<file path="config.mk">
export PLATFORM = asap7
export DESIGN_NAME = pipe_hazard_scoreboard
export DESIGN_NICKNAME = d
export VERILOG_FILES = /design/src/rtl/pipe_hazard_scoreboard_pkg.sv /design/src/rtl/pipe_hazard_scoreboard_fwd_match.sv /design/src/rtl/pipe_hazard_scoreboard.sv
export SDC_FILE = /design/constraint.sdc
export NUM_CORES = 1
export LEC_CHECK = 0
export BUFFER_PORTS_ARGS = -buffer_cell BUFx2_ASAP7_75t_R
export CAP_MARGIN = 20
export CELL_PAD_IN_SITES_DETAIL_PLACEMENT = 1
export CELL_PAD_IN_SITES_GLOBAL_PLACEMENT = 1
export CORE_MARGIN = 2.5
export CORE_UTILIZATION = 45
export CORNER = TC
export DETAILED_ROUTE_END_ITERATION = 10
export PLACE_DENSITY_LB_ADDON = 0.1
export SLEW_MARGIN = 25
export SYNTH_ARGS = -nofsm -noshare
export SYNTH_HDL_FRONTEND = slang
export SYNTH_HIERARCHICAL = 1
export SYNTH_MINIMUM_KEEP_SIZE = 0
export SYNTH_SLANG_ARGS = --single-unit
export TNS_END_PERCENT = 1
</file>
<file path="constraint.sdc">
# times in ps, capacitances in fF
create_clock -name clk -period 410 [get_ports clk]
set_input_delay 82 -clock clk [delete_from_list [all_inputs] [get_ports clk]]
set_output_delay 82 -clock clk [all_outputs]
set_load 2 [all_outputs]
</file>
<file path="src/rtl/pipe_hazard_scoreboard_pkg.sv">
// Shared pipeline definitions for the ID-stage hazard/forwarding unit.
//   REG_AW        register-number width (register 0 is hard-wired zero)
//   FWD_*         operand-source codes driven on fwd_a / fwd_b
//   stage_entry_t shadow copy of one in-flight instruction's write-back info
package pipe_hazard_scoreboard_pkg;

  localparam int REG_AW = 5;

  localparam int FWD_RF  = 0;
  localparam int FWD_EX  = 1;
  localparam int FWD_MEM = 2;
  localparam int FWD_WB  = 3;

  typedef struct packed {
    logic              valid;
    logic              wreg;
    logic              m2reg;
    logic [REG_AW-1:0] wn;
  } stage_entry_t;

endpackage

</file>
<file path="src/rtl/pipe_hazard_scoreboard_fwd_match.sv">
// pipe_fwd_match: combinational priority search for one source operand.
// Finds the youngest in-flight stage that writes the operand's register and
// reports either a forwarding code (k+1) or that the value is not yet ready
// (a load that has not reached LOAD_LAT).
//   i_stage      shadow entries, index 0 = EX (youngest)
//   i_id_valid   ID holds a real instruction
//   i_use        instruction actually reads this operand
//   i_src        operand register number
//   o_fwd        0 = regfile, k+1 = stage k result
//   o_not_ready  youngest producer is a load whose data is not forwardable yet
module pipe_fwd_match
  import pipe_hazard_scoreboard_pkg::*;
#(
  parameter int DEPTH    = 3,
  parameter int LOAD_LAT = 1,
  parameter int FW       = $clog2(DEPTH + 1)
) (
  input  stage_entry_t [DEPTH-1:0] i_stage,
  input  logic                     i_id_valid,
  input  logic                     i_use,
  input  logic [REG_AW-1:0]        i_src,
  output logic [FW-1:0]            o_fwd,
  output logic                     o_not_ready
);

  logic w_read;

  assign w_read = i_id_valid & i_use & (i_src != '0);

  // Walk from oldest to youngest so the youngest match is the last assignment.
  always_comb begin
    o_fwd       = FW'(FWD_RF);
    o_not_ready = 1'b0;
    for (int k = DEPTH - 1; k >= 0; k--) begin
      if (w_read && i_stage[k].valid && i_stage[k].wreg && (i_stage[k].wn == i_src)) begin
        if (i_stage[k].m2reg && (k < LOAD_LAT)) begin
          o_fwd       = FW'(FWD_RF);
          o_not_ready = 1'b1;
        end else begin
          o_fwd       = FW'(k + 1);
          o_not_ready = 1'b0;
        end
      end
    end
  end

endmodule

</file>
<file path="src/rtl/pipe_hazard_scoreboard.sv">
// pipe_hazard_scoreboard: ID-stage hazard and forwarding unit.
// Keeps a shadow shift register of destination info for DEPTH post-ID stages,
// drives load-use stall and per-operand forwarding selects, kills the ID/EX
// instructions on a taken jump and counts stall cycles (saturating).
//   clk, clrn                      clock / async active-low reset
//   id_valid, id_rs, id_rt         ID instruction and its source registers
//   id_use_rs, id_use_rt           which sources are actually read
//   id_wreg, id_m2reg, id_wn       ID instruction's write-back info
//   flush                          taken jump resolved in MEM
//   cnt_clr                        synchronous clear of stall_cnt
//   stall                          hold PC / IF-ID, bubble into EX
//   fwd_a, fwd_b                   operand sources (0 = regfile, k+1 = stage k)
//   stall_cnt                      saturating stall-cycle count
module pipe_hazard_scoreboard #(
  parameter int DEPTH    = 3,
  parameter int REG_AW   = pipe_hazard_scoreboard_pkg::REG_AW,
  parameter int LOAD_LAT = 1,
  parameter int CNT_W    = 16,
  parameter int FW       = $clog2(DEPTH + 1)
) (
  input  logic              clk,
  input  logic              clrn,
  input  logic              id_valid,
  input  logic [REG_AW-1:0] id_rs,
  input  logic [REG_AW-1:0] id_rt,
  input  logic              id_use_rs,
  input  logic              id_use_rt,
  input  logic              id_wreg,
  input  logic              id_m2reg,
  input  logic [REG_AW-1:0] id_wn,
  input  logic              flush,
  input  logic              cnt_clr,
  output logic              stall,
  output logic [FW-1:0]     fwd_a,
  output logic [FW-1:0]     fwd_b,
  output logic [CNT_W-1:0]  stall_cnt
);

  import pipe_hazard_scoreboard_pkg::*;

  stage_entry_t [DEPTH-1:0] r_stage;
  stage_entry_t             w_entry_in;
  logic [CNT_W-1:0]         r_stall_cnt;
  logic                     w_nr_a;
  logic                     w_nr_b;
  logic                     w_issue;

  pipe_fwd_match #(
    .DEPTH    (DEPTH),
    .LOAD_LAT (LOAD_LAT),
    .FW       (FW)
  ) u_match_rs (
    .i_stage     (r_stage),
    .i_id_valid  (id_valid),
    .i_use       (id_use_rs),
    .i_src       (id_rs),
    .o_fwd       (fwd_a),
    .o_not_ready (w_nr_a)
  );

  pipe_fwd_match #(
    .DEPTH    (DEPTH),
    .LOAD_LAT (LOAD_LAT),
    .FW       (FW)
  ) u_match_rt (
    .i_stage     (r_stage),
    .i_id_valid  (id_valid),
    .i_use       (id_use_rt),
    .i_src       (id_rt),
    .o_fwd       (fwd_b),
    .o_not_ready (w_nr_b)
  );

  // A flush kills the ID instruction, so it can never be waiting on anything.
  assign stall   = (w_nr_a | w_nr_b) & ~flush;
  assign w_issue = id_valid & ~stall & ~flush;

  // Non-issuing cycles put a fully zeroed bubble into EX.
  always_comb begin
    w_entry_in = '0;
    if (w_issue) begin
      w_entry_in.valid = 1'b1;
      w_entry_in.wreg  = id_wreg;
      w_entry_in.m2reg = id_m2reg;
      w_entry_in.wn    = id_wn;
    end
  end

  // On flush the EX instruction is killed on its way into MEM; older
  // stages shift normally.
  always_ff @(posedge clk or negedge clrn) begin
    if (!clrn) begin
      r_stage <= '0;
    end else begin
      for (int k = DEPTH - 1; k >= 1; k--) begin
        r_stage[k] <= ((k == 1) && flush) ? '0 : r_stage[k-1];
      end
      r_stage[0] <= w_entry_in;
    end
  end

  always_ff @(posedge clk or negedge clrn) begin
    if (!clrn) begin
      r_stall_cnt <= '0;
    end else if (cnt_clr) begin
      r_stall_cnt <= '0;
    end else if (stall && (r_stall_cnt != '1)) begin
      r_stall_cnt <= r_stall_cnt + CNT_W'(1);
    end
  end

  assign stall_cnt = r_stall_cnt;

endmodule
</file>
After elaboration in Yosys (flattened, before gate mapping)
Cells that the tools add are included.
- add/sub/neg operators: 1
- eq/ne operators: 7
- mux-type cells: 14
- bitwise operators: 10
- reduce and logical (&&, ||, !) cells: 22
- operator list (cell ; number):
    $mux 16 ; 2
    $eq 5x5->1 ; 6
    $logic_and 1x1->1 ; 19
    $add 16x1->16 const B ; 1
    $mux 8 ; 2
    $ne 16x16->1 const B ; 1
    $mux 2 ; 6
    $reduce_bool 5->1 ; 2
    $and 1x1->1 ; 7
    $mux 1 ; 4
    $not 1->1 ; 2
    $reduce_bool 2->1 ; 1
    $or 1x1->1 ; 1
- register bits: 38
- output and inout bits: 21
- logic and storage cells: 65

Depth between registers and ports, before layout
Gate-level depths: netlist of the first run.
- word-level depth: 12
- mapped depth: 11

By module
The synthesis of the first run kept the hierarchy.
- modules (own cells, without submodules) (module ; times used ; cells each ; area an instance (sq um) ; sequential area each (sq um)):
    pipe_hazard_scoreboard ; 1 ; 164 ; 25.034 ; 15.163
    pipe_fwd_match ; 2 ; 32 ; 4.082 ; 0.000

Least setup slack after synthesis of the first run
No wires, ideal clock.
- path kind: register to register
- start point: reg r_stage[3] in the netlist's numbering
- end point: reg r_stall_cnt[13], in the netlist stall_cnt[13]
- library setup time: 24.9 ps
- arrival time: 364.7 ps
- setup slack: 20.4 ps
- stages on the path, launching flop included: 12
- buffers on the path: 1
- period minus slack after synthesis: 389.6 ps
- cell sequence: DFFASRHQNx1 -> INVx1 -> XNOR2x1 -> AND4x1 -> AND4x1 -> AND2x2 -> NOR2x1 -> OR2x2 -> BUFx2 -> OR4x1 -> OR3x1 -> AOI21x1
- word-level cells in the longest chain between the ends: 7
- elaborated cells on any way between the ends: 10
- classes of those cells: 2 x eq/ne; 2 x mux; 2 x bitwise; 4 x reduce/logical
- ends and longest elaborated chain (what ; RTL line ; RTL):
    from (decl) ; pipe_hazard_scoreboard.sv:41 ; stage_entry_t [DEPTH-1:0] r_stage;
    from (signal, indexed assignment) ; pipe_hazard_scoreboard.sv:96 ; r_stage[k] <= ((k == 1) && flush) ? '0 : r_stage[k-1];
    $eq 5x5->1 ; pipe_hazard_scoreboard_fwd_match.sv:35 ; if (w_read && i_stage[k].valid && i_stage[k].wreg && (i_stage[k].wn == i_src)) begin
    $logic_and 1x1->1 ; pipe_hazard_scoreboard_fwd_match.sv:35 ;
    $mux 1 ; pipe_hazard_scoreboard_fwd_match.sv:35 ;
    via w_nr_a ; pipe_hazard_scoreboard.sv:44 ; logic w_nr_a;
    $or 1x1->1 ; pipe_hazard_scoreboard.sv:75 ; assign stall = (w_nr_a | w_nr_b) & ~flush;
    $and 1x1->1 ; pipe_hazard_scoreboard.sv:75 ;
    $logic_and 1x1->1 ; pipe_hazard_scoreboard.sv:107 ; end else if (stall && (r_stall_cnt != '1)) begin
    $reduce_bool 2->1 (no line) ; n/a ;
    to (signal assigned) ; pipe_hazard_scoreboard.sv:108 ; r_stall_cnt <= r_stall_cnt + CNT_W'(1);
    to (decl) ; pipe_hazard_scoreboard.sv:43 ; logic [CNT_W-1:0] r_stall_cnt;
The timed path passes the listed nets, and every way through them passes these cells.
A chain may end at the register's enable or synchronous reset.

Final worst setup path of the first run
- start point: reg r_stage[1] in the netlist's numbering
- end point: out stall
- word-level cells in the longest chain between the ends: 5
- elaborated cells on any way between the ends: 8
- classes of those cells: 2 x eq/ne; 2 x mux; 2 x bitwise; 2 x reduce/logical
- ends and longest elaborated chain (what ; RTL line ; RTL):
    $eq 5x5->1 ; pipe_hazard_scoreboard_fwd_match.sv:35 ;
    $logic_and 1x1->1 ; pipe_hazard_scoreboard_fwd_match.sv:35 ;
    $mux 1 ; pipe_hazard_scoreboard_fwd_match.sv:35 ;
    via w_nr_a ; pipe_hazard_scoreboard.sv:44 ;
    $or 1x1->1 ; pipe_hazard_scoreboard.sv:75 ;
    $and 1x1->1 ; pipe_hazard_scoreboard.sv:75 ;
    to (decl) ; pipe_hazard_scoreboard.sv:33 ; output logic stall,
The timed path passes the listed nets, and every way through them passes these cells.

==> results of run 1 <==
through the flow:
| stage | utilization | cell area, sq um | instances | setup TNS, ps | setup slack (ps) |
|---|---|---|---|---|---|
| 2_1_floorplan | - | 33.9 | 260 | 0 | 20.4 |
| 3_3_place_gp | 0.574 | 39.2 | 367 | 0 | 12.8 |
| 3_5_place_dp | 0.574 | 39.2 | 367 | 0 | 10.9 |
| 4_1_cts | 0.595 | 40.6 | 380 | -14.1 | -14.1 |
| 5_1_grt | 0.599 | 40.9 | 382 | -23.4 | -20.8 |
| 6_report | 0.599 | 40.9 | 382 | -10.3 | -10.3 |
worst max-delay path, delay by kind of cell (launching register included):
kind,cells,cell delay [ps]
XOR/XNOR,1,24
buffers and inverters,3,43
flip-flops,1,75
AND/OR/NAND/NOR,5,141
routing by layer:
layer  track usage  vias up  routed length [microns]
M1               -      864                        -
M6               0        0                        0
M5          0.0163        2                       32
M7               0        -                        0
M3           0.101      116                      355
M2           0.102     1238                      265
M4          0.0175       33                       61
how the worst min path moves through the flow:
stage / start / endpoint / slack [ps]
finish: cnt_clr / stall_cnt[15] / 29
global route: cnt_clr / stall_cnt[15] / 26
CTS: cnt_clr / stall_cnt[15] / 29
detailed placement: r_stage[14] / r_stage[22] / 52
global placement: r_stage[15] / r_stage[23] / 51
floorplan: r_stage[15] / r_stage[23] / 50
report_power, final:
| part | switching [uW] | internal [uW] | total [uW] |
|---|---|---|---|
| clock network | 39.8 | 25.4 | 65.3 |
| registers | 1.03 | 64.8 | 65.9 |
| logic | 15.9 | 14.9 | 30.8 |
| total | 56.7 | 105 | 162 |
layout by cell type, fill, tap and decap left out, types with 2 or more instances in the layout:
cell                     count
AO32x2_ASAP7_75t_R           2
OA211x2_ASAP7_75t_R          2
BUFx6f_ASAP7_75t_R           2
INVx1_ASAP7_75t_R           38
XNOR2x2_ASAP7_75t_R         25
AOI21x1_ASAP7_75t_R          4
XNOR2x1_ASAP7_75t_R          8
TIEHIx1_ASAP7_75t_R         38
AO21x1_ASAP7_75t_R           4
OR5x1_ASAP7_75t_R            3
AND3x1_ASAP7_75t_R          12
OR2x6_ASAP7_75t_R            2
AND4x1_ASAP7_75t_R          10
OAI21x1_ASAP7_75t_R          5
BUFx3_ASAP7_75t_R           13
OR3x1_ASAP7_75t_R            4
BUFx2_ASAP7_75t_R           48
AND3x2_ASAP7_75t_R           2
AND2x2_ASAP7_75t_R          16
OA21x2_ASAP7_75t_R           2
NAND2x1_ASAP7_75t_R         11
INVx2_ASAP7_75t_R            4
OR4x2_ASAP7_75t_R            7
NOR2x1_ASAP7_75t_R           9
DFFASRHQNx1_ASAP7_75t_R     38
OR4x1_ASAP7_75t_R            6
area by class of cell:
type	count	area, sq um	share of cell area
Multi-Input combinational cell	137	15.7	0.385
Sequential cell	38	14.4	0.353
Timing Repair Buffer	58	4.56	0.112
Inverter	43	1.97	0.0482
Tap cell	60	1.75	0.0428
Tie cell	38	1.66	0.0407
Clock buffer	6	0.569	0.0139
Clock inverter	2	0.190	0.00464
repair_timing:
action	4_1_cts	5_1_grt
pin swaps	6	6
resized for setup	8	4
setup buffers	5	2
setup endpoints to repair	1	7
registers in the layout, summed over array words and instances, names as in the netlist:
signal and count:
stall_cnt 16, r_stage 22
==> load_flow_metrics.sql, run 1 <==
INSERT INTO impl_metrics (metric_group, metric, value, unit) VALUES
('grt', 'grt_ovf', '0', ''),
('critical_path', 'r2r.worst_path.cells', '12', ''),
('grt', 'grt_max_degree', '39', ''),
('critical_path', 'timing.setup.critical_path_class', 'reg -> out', ''),
('clock_tree', 'tritoncts', 'built', ''),
('critical_path', 'worst_r2r_endpoint', 'stall_cnt[6]', ''),
('critical_path', 'r2r-start', 'r_stage[1]', ''),
('critical_path', 'critPathRequiredTime', '328', 'ps'),
('timing', 'final.hold.worst_slack', '29.5', 'ps'),
('timing', 'timing.clock.skew', '5.66', 'ps'),
('critical_path', 'cp_slowest_stage_delay', '75', 'ps'),
('pwr', 'finalPower', '162', 'uW'),
('critical_path', 'critical_path.max_fanout', '2', ''),
('final_layout', 'syn2layout_area_growth', '26.6', '%'),
('critical_path', 'critical_path_cell_sequence', 'INVx2 -> XNOR2x1 -> AND4x1 -> AND4x1 -> AND2x2 -> NOR2x1 -> OR2x6 -> INVx3 -> BUFx6f', ''),
('grt', 'global_route.usage.total', '0.0491', ''),
('clock_tree', 'insertion_delay_to_the_later_sink_of_the_worst_skew_pair', '55', 'ps'),
('timing', 'grt_setup_unrepaired', 'yes', ''),
('final_layout', 'layout.nets', '345', ''),
('floorplan', 'coreArea', '68.2', 'sq um'),
('critical_path', 'slowest_stage_cell_on_the_critical_path', 'DFFASRHQNx1_ASAP7_75t_R', ''),
('flow_run', 'max_cap_viol_count', '0', ''),
('synth', 'post_synth_instance_area', '32.3', 'sq um'),
('clock_tree', 'holdBufCountCts', '0', ''),
('critical_path', 'critPathCaptureType', 'output port', ''),
('critical_path', 'endpoint', 'stall', ''),
('timing', 'setup_ws', '-10.3', 'ps'),
('clock_tree', 'clock_path_buffers', '2', ''),
('clock_tree', 'clock-root-buffer', 'BUFx2_ASAP7_75t_R', ''),
('placement', 'routabilityCongestion', '0.546', ''),
('timing', 'finalMaxSlewViolations', '0', ''),
('outcome', 'failed_checks', 'negative setup slack', ''),
('outcome', 'status', 'complete, but fails checks', ''),
('timing', 'worst-slew-pin-transition', '168', 'ps'),
('route', 'post_drt_wl_per_cell', '1.87', 'microns'),
('route', 'drt.antenna.violating_nets', '0', ''),
('floorplan', 'placementRows', '30', ''),
('route', 'route.vias.total', '2253', ''),
('pwr', 'largest_vdd_supply_drop', '0.00142', 'V'),
('timing', 'achievable-frequency', '2.38', 'GHz'),
('timing', 'min_period', '420', 'ps'),
('placement', 'place.port_buffers', '44', ''),
('floorplan', 'initial_core_utilization', '0.473', ''),
('floorplan', 'pin_count', '45', ''),
('route', 'postRouteWirelength', '715', 'microns'),
('pwr', 'static-leakage-power', '0.0302', 'uW'),
('critical_path', 'regToRegSetupSlack', '7', 'ps'),
('min_path', 'min_delay_path_depth', '2', ''),
('clock_tree', 'clkTransAtPathRegs', '39', 'ps'),
('synth', 'synth_cells', '223', ''),
('pwr', 'pwr_density', '3960', 'nW/um^2'),
('min_path', 'hp-class', 'in -> reg', ''),
('final_layout', 'final_layout_size_suffix_gt1_frac', '0.410', ''),
('synth', 'synthesis.yosys.warnings', '34', ''),
('critical_path', 'worst-endpoint-arrival', '338', 'ps'),
('timing', 'hold_viol_final', '0', ''),
('clock_tree', 'cts_num_sinks', '38', ''),
('floorplan', 'die-height', '13.5', 'microns'),
('route', 'routed_via_density', '5.90', ''),
('grt', 'grt_pass1_wl', '1130', 'microns'),
('route', 'remaining_drc_errors', '0', ''),
('clock_tree', 'cts_inserted_buffers', '5', ''),
('floorplan', 'floorplan.die_area', '181', 'sq um'),
('final_layout', 'nFillCells', '537', ''),
('critical_path', 'start_kind', 'flop', ''),
('critical_path', 'critPathLaunch', 'r_stage[1]', ''),
('placement', 'hpwl', '583', 'microns'),
('floorplan', 'die_w', '13.5', 'microns'),
('timing', 'worst_slew_margin_rel', '0.475', ''),
('timing', 'timing.final.setup_violations', '1', ''),
('critical_path', 'worst_path_most_repeated_cell', 'AND4x1_ASAP7_75t_R', ''),
('final_layout', 'antenna_diode_instance_count', '0', ''),
('grt', 'grt_pass1_vias', '2284', ''),
('clock_tree', 'ctsHtreeMaxLevel', '2', ''),
('synth', 'synthesis.area_per_instance', '0.145', 'sq um'),
('timing', 'final.period_utilization', '1.03', ''),
('route', 'detail_route.first_pass.iterations', '3', ''),
('route', 'drt_iter0_drc', '57', '');
No activity file was read; power rests on OpenSTA's default activity.
==> inputs of run 2 (changes only) <==
Settings changed: ABC_AREA set to 1, CORE_UTILIZATION 45 to 47.
==> run 2 against run 1 <==
Effect of this change:
- the flow now finishes without violations
- sequential power is 17% higher
- clock skew is 0.24 ps lower
- non-clock buffer count fell by 4
- maximum frequency is 6.0% higher
- routed wire length increased by 23%
- via count up 24%
- combinational power rose by 74%
- die area is 17% higher
- clock power rose by 10%
- total power up 25%
- worst setup slack better by 24 ps
- global-route usage increased by 0.18 points
- critical path type unchanged
- critical endpoint unchanged
==> load_flow_metrics.sql, run 2 <==
INSERT INTO impl_metrics (metric_group, metric, value, unit) VALUES
('timing', 'worst_slew_margin_rel', '0.444', ''),
('route', 'drt_iter0_drc', '24', ''),
('outcome', 'status', 'complete, no violations', ''),
('clock_tree', 'cts_inserted_buffers', '5', ''),
('final_layout', 'layout.nets', '436', ''),
('timing', 'timing.clock.skew', '5.42', 'ps'),
('clock_tree', 'ctsHtreeMaxLevel', '2', ''),
('route', 'postRouteWirelength', '877', 'microns'),
('clock_tree', 'clock-root-buffer', 'BUFx2_ASAP7_75t_R', ''),
('placement', 'dpl_cell_area', '49.1', 'sq um'),
('floorplan', 'placementRows', '34', ''),
('pwr', 'largest_vdd_supply_drop', '0.00146', 'V'),
('clock_tree', 'clkTransAtPathRegs', '41', 'ps'),
('pwr', 'total_switching_power', '77.5', 'uW'),
('grt', 'grt_pass1_vias', '2719', ''),
('critical_path', 'cp_slowest_stage_delay', '78', 'ps'),
('timing', 'worst-slew-pin-transition', '178', 'ps'),
('floorplan', 'die_w', '14.6', 'microns'),
('route', 'drt-m2-wl', '377', 'microns'),
('placement', 'place.port_buffers', '44', ''),
('pwr', 'pwr_density', '3990', 'nW/um^2'),
('critical_path', 'slowest_stage_cell_on_the_critical_path', 'DFFASRHQNx1_ASAP7_75t_R', ''),
('final_layout', 'final_cell_area', '50.7', 'sq um'),
('grt', 'grt_pass1_wl', '1380', 'microns'),
('critical_path', 'worst_path_most_repeated_cell', 'NAND2x2_ASAP7_75t_R', ''),
('grt', 'grt_max_degree', '39', ''),
('critical_path', 'critical_path.max_fanout', '4', ''),
('pwr', 'static-leakage-power', '0.0345', 'uW'),
('final_layout', 'largest_register_ffs', '22', ''),
('timing', 'tns', '0', 'ps'),
('critical_path', 'worst-endpoint-arrival', '314', 'ps'),
('pwr', 'netSwitchingFraction', '0.382', ''),
('grt', 'grtUsagem3', '0.0930', ''),
('critical_path', 'start_kind', 'flop', ''),
('final_layout', 'final_common_cell', 'INVx1_ASAP7_75t_R', ''),
('pwr', 'combinationalPowerShare', '0.265', ''),
('synth', 'post_synth_instance_area', '43.1', 'sq um'),
('timing', 'achievable-frequency', '2.52', 'GHz'),
('final_layout', 'nFillCells', '671', ''),
('critical_path', 'timing.setup.critical_path_class', 'reg -> out', ''),
('final_layout', 'final_layout_size_suffix_gt1_frac', '0.361', ''),
('route', 'm4RoutedLength', '79', 'microns'),
('route', 'remaining_drc_errors', '0', ''),
('pwr', 'design_internal_power', '125', 'uW'),
('clock_tree', 'insertion_delay_to_the_later_sink_of_the_worst_skew_pair', '56', 'ps'),
('final_layout', 'antenna_diode_instance_count', '0', ''),
('route', 'route.vias.total', '2786', ''),
('floorplan', 'initial_core_utilization', '0.493', ''),
('grt', 'global_route.usage.total', '0.0509', ''),
('clock_tree', 'cts_num_sinks', '38', ''),
('grt', 'globalRoutem2Util', '0.118', ''),
('pwr', 'finalPower', '203', 'uW'),
('timing', 'final.period_utilization', '0.967', ''),
('critical_path', 'critPathRequiredTime', '328', 'ps'),
('final_layout', 'syn2layout_area_growth', '17.8', '%'),
('synth', 'synth_cells', '322', ''),
('timing', 'timing.final.setup_violations', '0', ''),
('pwr', 'sequentialPowerShare', '0.380', ''),
('grt', 'grt.busiest_layer', 'M2', ''),
('route', 'routed_via_density', '5.79', ''),
('final_layout', 'final_cell_mix', 'INVx1_ASAP7_75t_R, BUFx2_ASAP7_75t_R, DFFASRHQNx1_ASAP7_75t_R, TIEHIx1_ASAP7_75t_R, NOR2x1_ASAP7_75t_R', ''),
('pwr', 'clkPwrFrac', '0.355', ''),
('clock_tree', 'holdBufCountCts', '0', ''),
('timing', 'min_period', '396', 'ps'),
('timing', 'grt_setup_unrepaired', 'no', ''),
('route', 'detail_route.first_pass.iterations', '2', ''),
('clock_tree', 'tritoncts', 'built', ''),
('timing', 'finalMaxSlewViolations', '0', ''),
('floorplan', 'floorplan.die_area', '212', 'sq um'),
('critical_path', 'critical_path_cell_sequence', 'INVx3 -> NAND2x2 -> NAND2x2 -> NOR2x2 -> NAND3x2 -> NOR3x2 -> INVx2 -> AO21x2 -> INVx1 -> BUFx2', ''),
('route', 'drt.antenna.violating_nets', '0', ''),
('floorplan', 'coreArea', '87.2', 'sq um'),
('clock_tree', 'clock_path_buffers', '2', ''),
('placement', 'routabilityCongestion', '0.554', ''),
('route', 'm3_wirelength_from_detailed_routing', '394', 'microns'),
('floorplan', 'pin_count', '45', ''),
('grt', 'grt_ovf', '0', ''),
('min_path', 'hp-class', 'in -> reg', ''),
('placement', 'hpwl', '722', 'microns'),
('critical_path', 'critical_path.top_delay_family', 'simple AND/OR/NAND/NOR gates', ''),
('critical_path', 'critPathCaptureType', 'output port', ''),
('timing', 'final.hold.worst_slack', '36.9', 'ps'),
('timing', 'hold_viol_final', '0', ''),
('critical_path', 'timing.critical_path.buf_inv', '4', ''),
('synth', 'synthesis.yosys.warnings', '34', ''),
('route', 'post_drt_wl_per_cell', '1.82', 'microns'),
('final_layout', 'register_with_the_most_flip_flops', 'r_stage', ''),
('floorplan', 'die-height', '14.6', 'microns'),
('grt', 'grt_use_m4', '0.0250', ''),
('flow_run', 'max_cap_viol_count', '0', ''),
('synth', 'synthesis.area_per_instance', '0.134', 'sq um');
==> run 2: final timing paths <==
| kind | startpoint | endpoint | slack, ps | cells after the start |
|---|---|---|---|---|
| setup / recovery | r_stage[3] | stall | 14 | 10 |
| hold / removal | id_wn[3] | r_stage[3] | 37 | 2 |
| min in group asynchronous | clrn | stall_cnt[13] | 48 | 1 |
| setup reg to reg | r_stage[3] | stall_cnt[5] | 36 | 13 |
| hold reg to reg | r_stage[14] | r_stage[22] | 44 | 1 |
| max in group asynchronous | clrn | r_stage[8] | 318 | 1 |
==> run 2: layout make-up <==
type,instances,area (sq um),share of cell area
multi-input combinational,207,24.3,0.480
sequential,38,14.4,0.284
timing repair buffer,54,4.08,0.0805
inverter,68,3.43,0.0675
tap,68,1.98,0.0391
tie,38,1.66,0.0328
clock buffer,7,0.744,0.0147
clock inverter,1,0.0875,0.00172
==> run 2: stage by stage <==
| step | setup slack (ps) | instances | utilization |
|---|---|---|---|
| after global routing | 2.66 | 481 | 0.581 |
| after detailed placement | 23.3 | 466 | 0.563 |
| final | 13.7 | 481 | 0.581 |
| after global placement | 25.3 | 466 | 0.563 |
| after floorplan | 48.7 | 359 | - |
| after CTS | 2.66 | 474 | 0.574 |
==> run 2: power by group through the flow <==
stage	clock network [uW]	registers, uW	logic [uW]
floorplan	0	78.7	40.9
global placement	0	79.4	52.4
detailed placement	0	79.6	52.9
CTS	73.1	77.1	53.1
global route	76.3	77.2	56.7
finish	71.9	77.0	53.7
==> run 2: worst reg2reg max path, stage delays in order, from the launching register on <==
cell and delay, ps:
DFFASRHQNx1_ASAP7_75t_R 78, INVx3_ASAP7_75t_R 27, NAND2x2_ASAP7_75t_R 14, NAND2x2_ASAP7_75t_R 15
NOR2x2_ASAP7_75t_R 14, NAND3x2_ASAP7_75t_R 24, NOR3x2_ASAP7_75t_R 23, INVx2_ASAP7_75t_R 11
AO21x2_ASAP7_75t_R 22, BUFx3_ASAP7_75t_R 20, AOI21x1_ASAP7_75t_R 17, BUFx3_ASAP7_75t_R 38
OR2x4_ASAP7_75t_R 39, AOI21x1_ASAP7_75t_R 12
==> run 2: per-layer routing <==
metal | up-vias | share of wire
M1 | 1108 | -
M2 | 1556 | 0.43
M3 | 97 | 0.45
M4 | 25 | 0.090
M5 | 0 | 0.029
M6 | 0 | 0
M7 | - | 0
==> run 2: timing repair <==
action                                 CTS  global route
pin swaps                                0             8
resized for setup                        4             5
setup endpoints to repair                1             1
endpoints found under the hold margin    0             0
setup buffers                            0             7
==> inputs of run 3 (changes only) <==
Settings changed: CORE_MARGIN 2.5 to 1, REMOVE_ABC_BUFFERS set to 1.
==> run 3 against run 2 <==
Effect of this change:
- global-route usage grew 2.7 points
- highest routed layer unchanged
- register-to-register slack better by 8 ps
- count of clock-buffer cells in the layout is 1 lower
- combinational power down 2%
- design area down 0.66%
- critical path type unchanged
==> load_flow_metrics.sql, run 3 (synthesis gave the netlist of run 2 again) <==
INSERT INTO impl_metrics (metric_group, metric, value, unit) VALUES
('critical_path', 'regToRegSetupSlack', '44', 'ps'),
('route', 'route.vias.total', '2726', ''),
('route', 'remaining_drc_errors', '0', ''),
('min_path', 'min_to', 'r_stage[4]', ''),
('timing', 'grt_setup_unrepaired', 'no', ''),
('pwr', 'design_internal_power', '114', 'uW'),
('pwr', 'sequentialPowerShare', '0.411', ''),
('clock_tree', 'ctsHtreeMaxLevel', '2', ''),
('critical_path', 'timing.critical_path.buf_inv', '5', ''),
('final_layout', 'final_core_util', '0.561', ''),
('critical_path', 'critPathRequiredTime', '328', 'ps'),
('critical_path', 'worst-endpoint-arrival', '309', 'ps'),
('grt', 'grt_ovf', '0', ''),
('final_layout', 'final_cell_mix', 'INVx1_ASAP7_75t_R, BUFx2_ASAP7_75t_R, DFFASRHQNx1_ASAP7_75t_R, TIEHIx1_ASAP7_75t_R, NOR2x1_ASAP7_75t_R', ''),
('timing', 'finalMaxSlewViolations', '0', ''),
('grt', 'grt_max_degree', '39', ''),
('final_layout', 'syn2layout_area_growth', '17.0', '%'),
('timing', 'final.hold.worst_slack', '41.3', 'ps'),
('placement', 'dpl_cell_area', '49.3', 'sq um'),
('floorplan', 'pin_count', '45', ''),
('critical_path', 'timing.setup.critical_path_class', 'reg -> out', ''),
('clock_tree', 'clock-root-buffer', 'BUFx2_ASAP7_75t_R', ''),
('timing', 'final.period_utilization', '0.954', ''),
('final_layout', 'layout.nets', '434', ''),
('floorplan', 'die_w', '11.6', 'microns'),
('timing', 'min_period', '391', 'ps'),
('pwr', 'static-leakage-power', '0.0339', 'uW'),
('timing', 'worst_slew_margin_rel', '0.431', ''),
('placement', 'place.port_buffers', '44', ''),
('clock_tree', 'cts_num_sinks', '38', ''),
('timing', 'timing.final.setup_violations', '0', ''),
('critical_path', 'start_kind', 'flop', ''),
('route', 'post_drt_wl_per_cell', '1.67', 'microns'),
('clock_tree', 'tritoncts', 'built', ''),
('timing', 'worst-slew-pin-transition', '182', 'ps'),
('route', 'detail_route.first_pass.iterations', '3', ''),
('pwr', 'total_switching_power', '73.0', 'uW'),
('min_path', 'hp-class', 'in -> reg', ''),
('critical_path', 'worst_r2r_endpoint', 'stall_cnt[5]', ''),
('final_layout', 'final_cell_area', '50.4', 'sq um'),
('placement', 'hpwl', '644', 'microns'),
('critical_path', 'critical_path.top_delay_family', 'buffers and inverters', ''),
('final_layout', 'largest_register_ffs', '22', ''),
('placement', 'routabilityCongestion', '0.542', ''),
('grt', 'grt_pass1_wl', '1350', 'microns'),
('floorplan', 'initial_core_utilization', '0.479', ''),
('flow_run', 'max_cap_viol_count', '0', ''),
('critical_path', 'critical_path.max_fanout', '2', ''),
('critical_path', 'critPathCaptureType', 'output port', ''),
('timing', 'hold_viol_final', '0', ''),
('clock_tree', 'clock_path_buffers', '2', ''),
('route', 'postRouteWirelength', '803', 'microns'),
('min_path', 'min_delay_path_depth', '2', ''),
('pwr', 'pwr_density', '3720', 'nW/um^2'),
('timing', 'timing.clock.skew', '5.22', 'ps'),
('grt', 'global_route.usage.total', '0.0782', ''),
('clock_tree', 'clkTransAtPathRegs', '35', 'ps'),
('final_layout', 'antenna_diode_instance_count', '0', ''),
('final_layout', 'final_layout_size_suffix_gt1_frac', '0.359', ''),
('floorplan', 'placementRows', '35', ''),
('critical_path', 'critical_path_cell_sequence', 'INVx2 -> INVx2 -> NAND2x1 -> NAND2x1 -> NOR2x1 -> NAND3x2 -> BUFx3 -> NOR2x1 -> INVx1 -> AOI21x1 -> BUFx2', ''),
('clock_tree', 'holdBufCountCts', '0', ''),
('timing', 'tns', '0', 'ps'),
('clock_tree', 'cts_inserted_buffers', '5', ''),
('pwr', 'clkPwrFrac', '0.308', ''),
('route', 'drt.antenna.violating_nets', '0', ''),
('pwr', 'largest_vdd_supply_drop', '0.00122', 'V'),
('critical_path', 'slowest_stage_cell_on_the_critical_path', 'DFFASRHQNx1_ASAP7_75t_R', ''),
('outcome', 'status', 'complete, no violations', ''),
('min_path', 'hp-start', 'id_wn[4]', ''),
('final_layout', 'register_with_the_most_flip_flops', 'r_stage', ''),
('pwr', 'combinationalPowerShare', '0.282', ''),
('clock_tree', 'insertion_delay_to_the_later_sink_of_the_worst_skew_pair', '54', 'ps'),
('floorplan', 'coreArea', '89.8', 'sq um'),
('floorplan', 'floorplan.die_area', '134', 'sq um'),
('timing', 'achievable-frequency', '2.56', 'GHz'),
('critical_path', 'r2r-start', 'r_stage[0]', ''),
('final_layout', 'nFillCells', '700', ''),
('route', 'routed_via_density', '5.68', ''),
('critical_path', 'r2r.worst_path.cells', '13', ''),
('grt', 'grt_pass1_vias', '2856', ''),
('critical_path', 'cp_slowest_stage_delay', '72', 'ps'),
('floorplan', 'die-height', '11.6', 'microns'),
('pwr', 'netSwitchingFraction', '0.390', ''),
('route', 'drt_iter0_drc', '31', '');
==> run 3: layer usage <==
metal,wire [microns],global-route usage,part of all wire,vias to the layer above
M2,297,0.158,0.37,1525
M5,26,0.0216,0.032,0
M3,444,0.179,0.55,73
M1,-,-,-,1103
M7,0,0,0,-
M4,34,0.0181,0.042,25
M6,0,0,0,0
==> run 3: power by group through the flow <==
stage	clock network [uW]	logic, uW	registers (uW)
6_report	57.6	52.8	76.9
5_1_grt	62.0	56.0	77.3
4_1_cts	58.9	53.1	77.0
3_5_place_dp	0	52.7	79.4
3_3_place_gp	0	52.4	79.3
2_1_floorplan	0	36.8	78.7
==> run 3: cell type report <==
type / count / area (sq um) / share of cell area
Multi-Input combinational cell: 207 / 24.3 / 0.483
Sequential cell: 38 / 14.4 / 0.286
Timing Repair Buffer: 52 / 3.91 / 0.0775
Inverter: 68 / 3.43 / 0.0680
Tap cell: 70 / 2.04 / 0.0405
Tie cell: 38 / 1.66 / 0.0330
Clock buffer: 6 / 0.539 / 0.0107
Clock inverter: 1 / 0.0729 / 0.00145
==> run 3: worst max path at each step <==
stage                    endpoint  cells past startpoint  slack (ps)       start
CTS                         stall                     11           5  r_stage[4]
global route                stall                     11         0.6  r_stage[4]
floorplan           stall_cnt[10]                     11           6  r_stage[3]
global placement     stall_cnt[5]                     11          31    id_rt[1]
finish                   fwd_b[0]                     11          19  r_stage[4]
detailed placement   stall_cnt[5]                     12          27    id_rt[0]
==> run 3: repair_timing <==
item | in CTS | in global routing
pin swaps | 0 | 4
setup buffers | 1 | 3
endpoints found under the hold margin | 0 | 0
gates resized for setup | 3 | 6
setup endpoints to repair | 1 | 1
==> run 3: metrics by stage <==
stage / power [uW] / cells / setup WS [ps]
finish: 187 / 480 / 18.8
global route: 195 / 480 / 0.565
CTS: 189 / 477 / 4.55
detailed placement: 132 / 469 / 26.9
global placement: 132 / 469 / 31.0
floorplan: 116 / 351 / 6.03
==> run 3: worst reg2reg max path, delay by kind of cell (launching register included) <==
family	cells	stage delay, ps
AO/OA/AOI/OAI	3	55
buffers and inverters	5	104
AND/OR/NAND/NOR	5	118
flip-flops	1	72
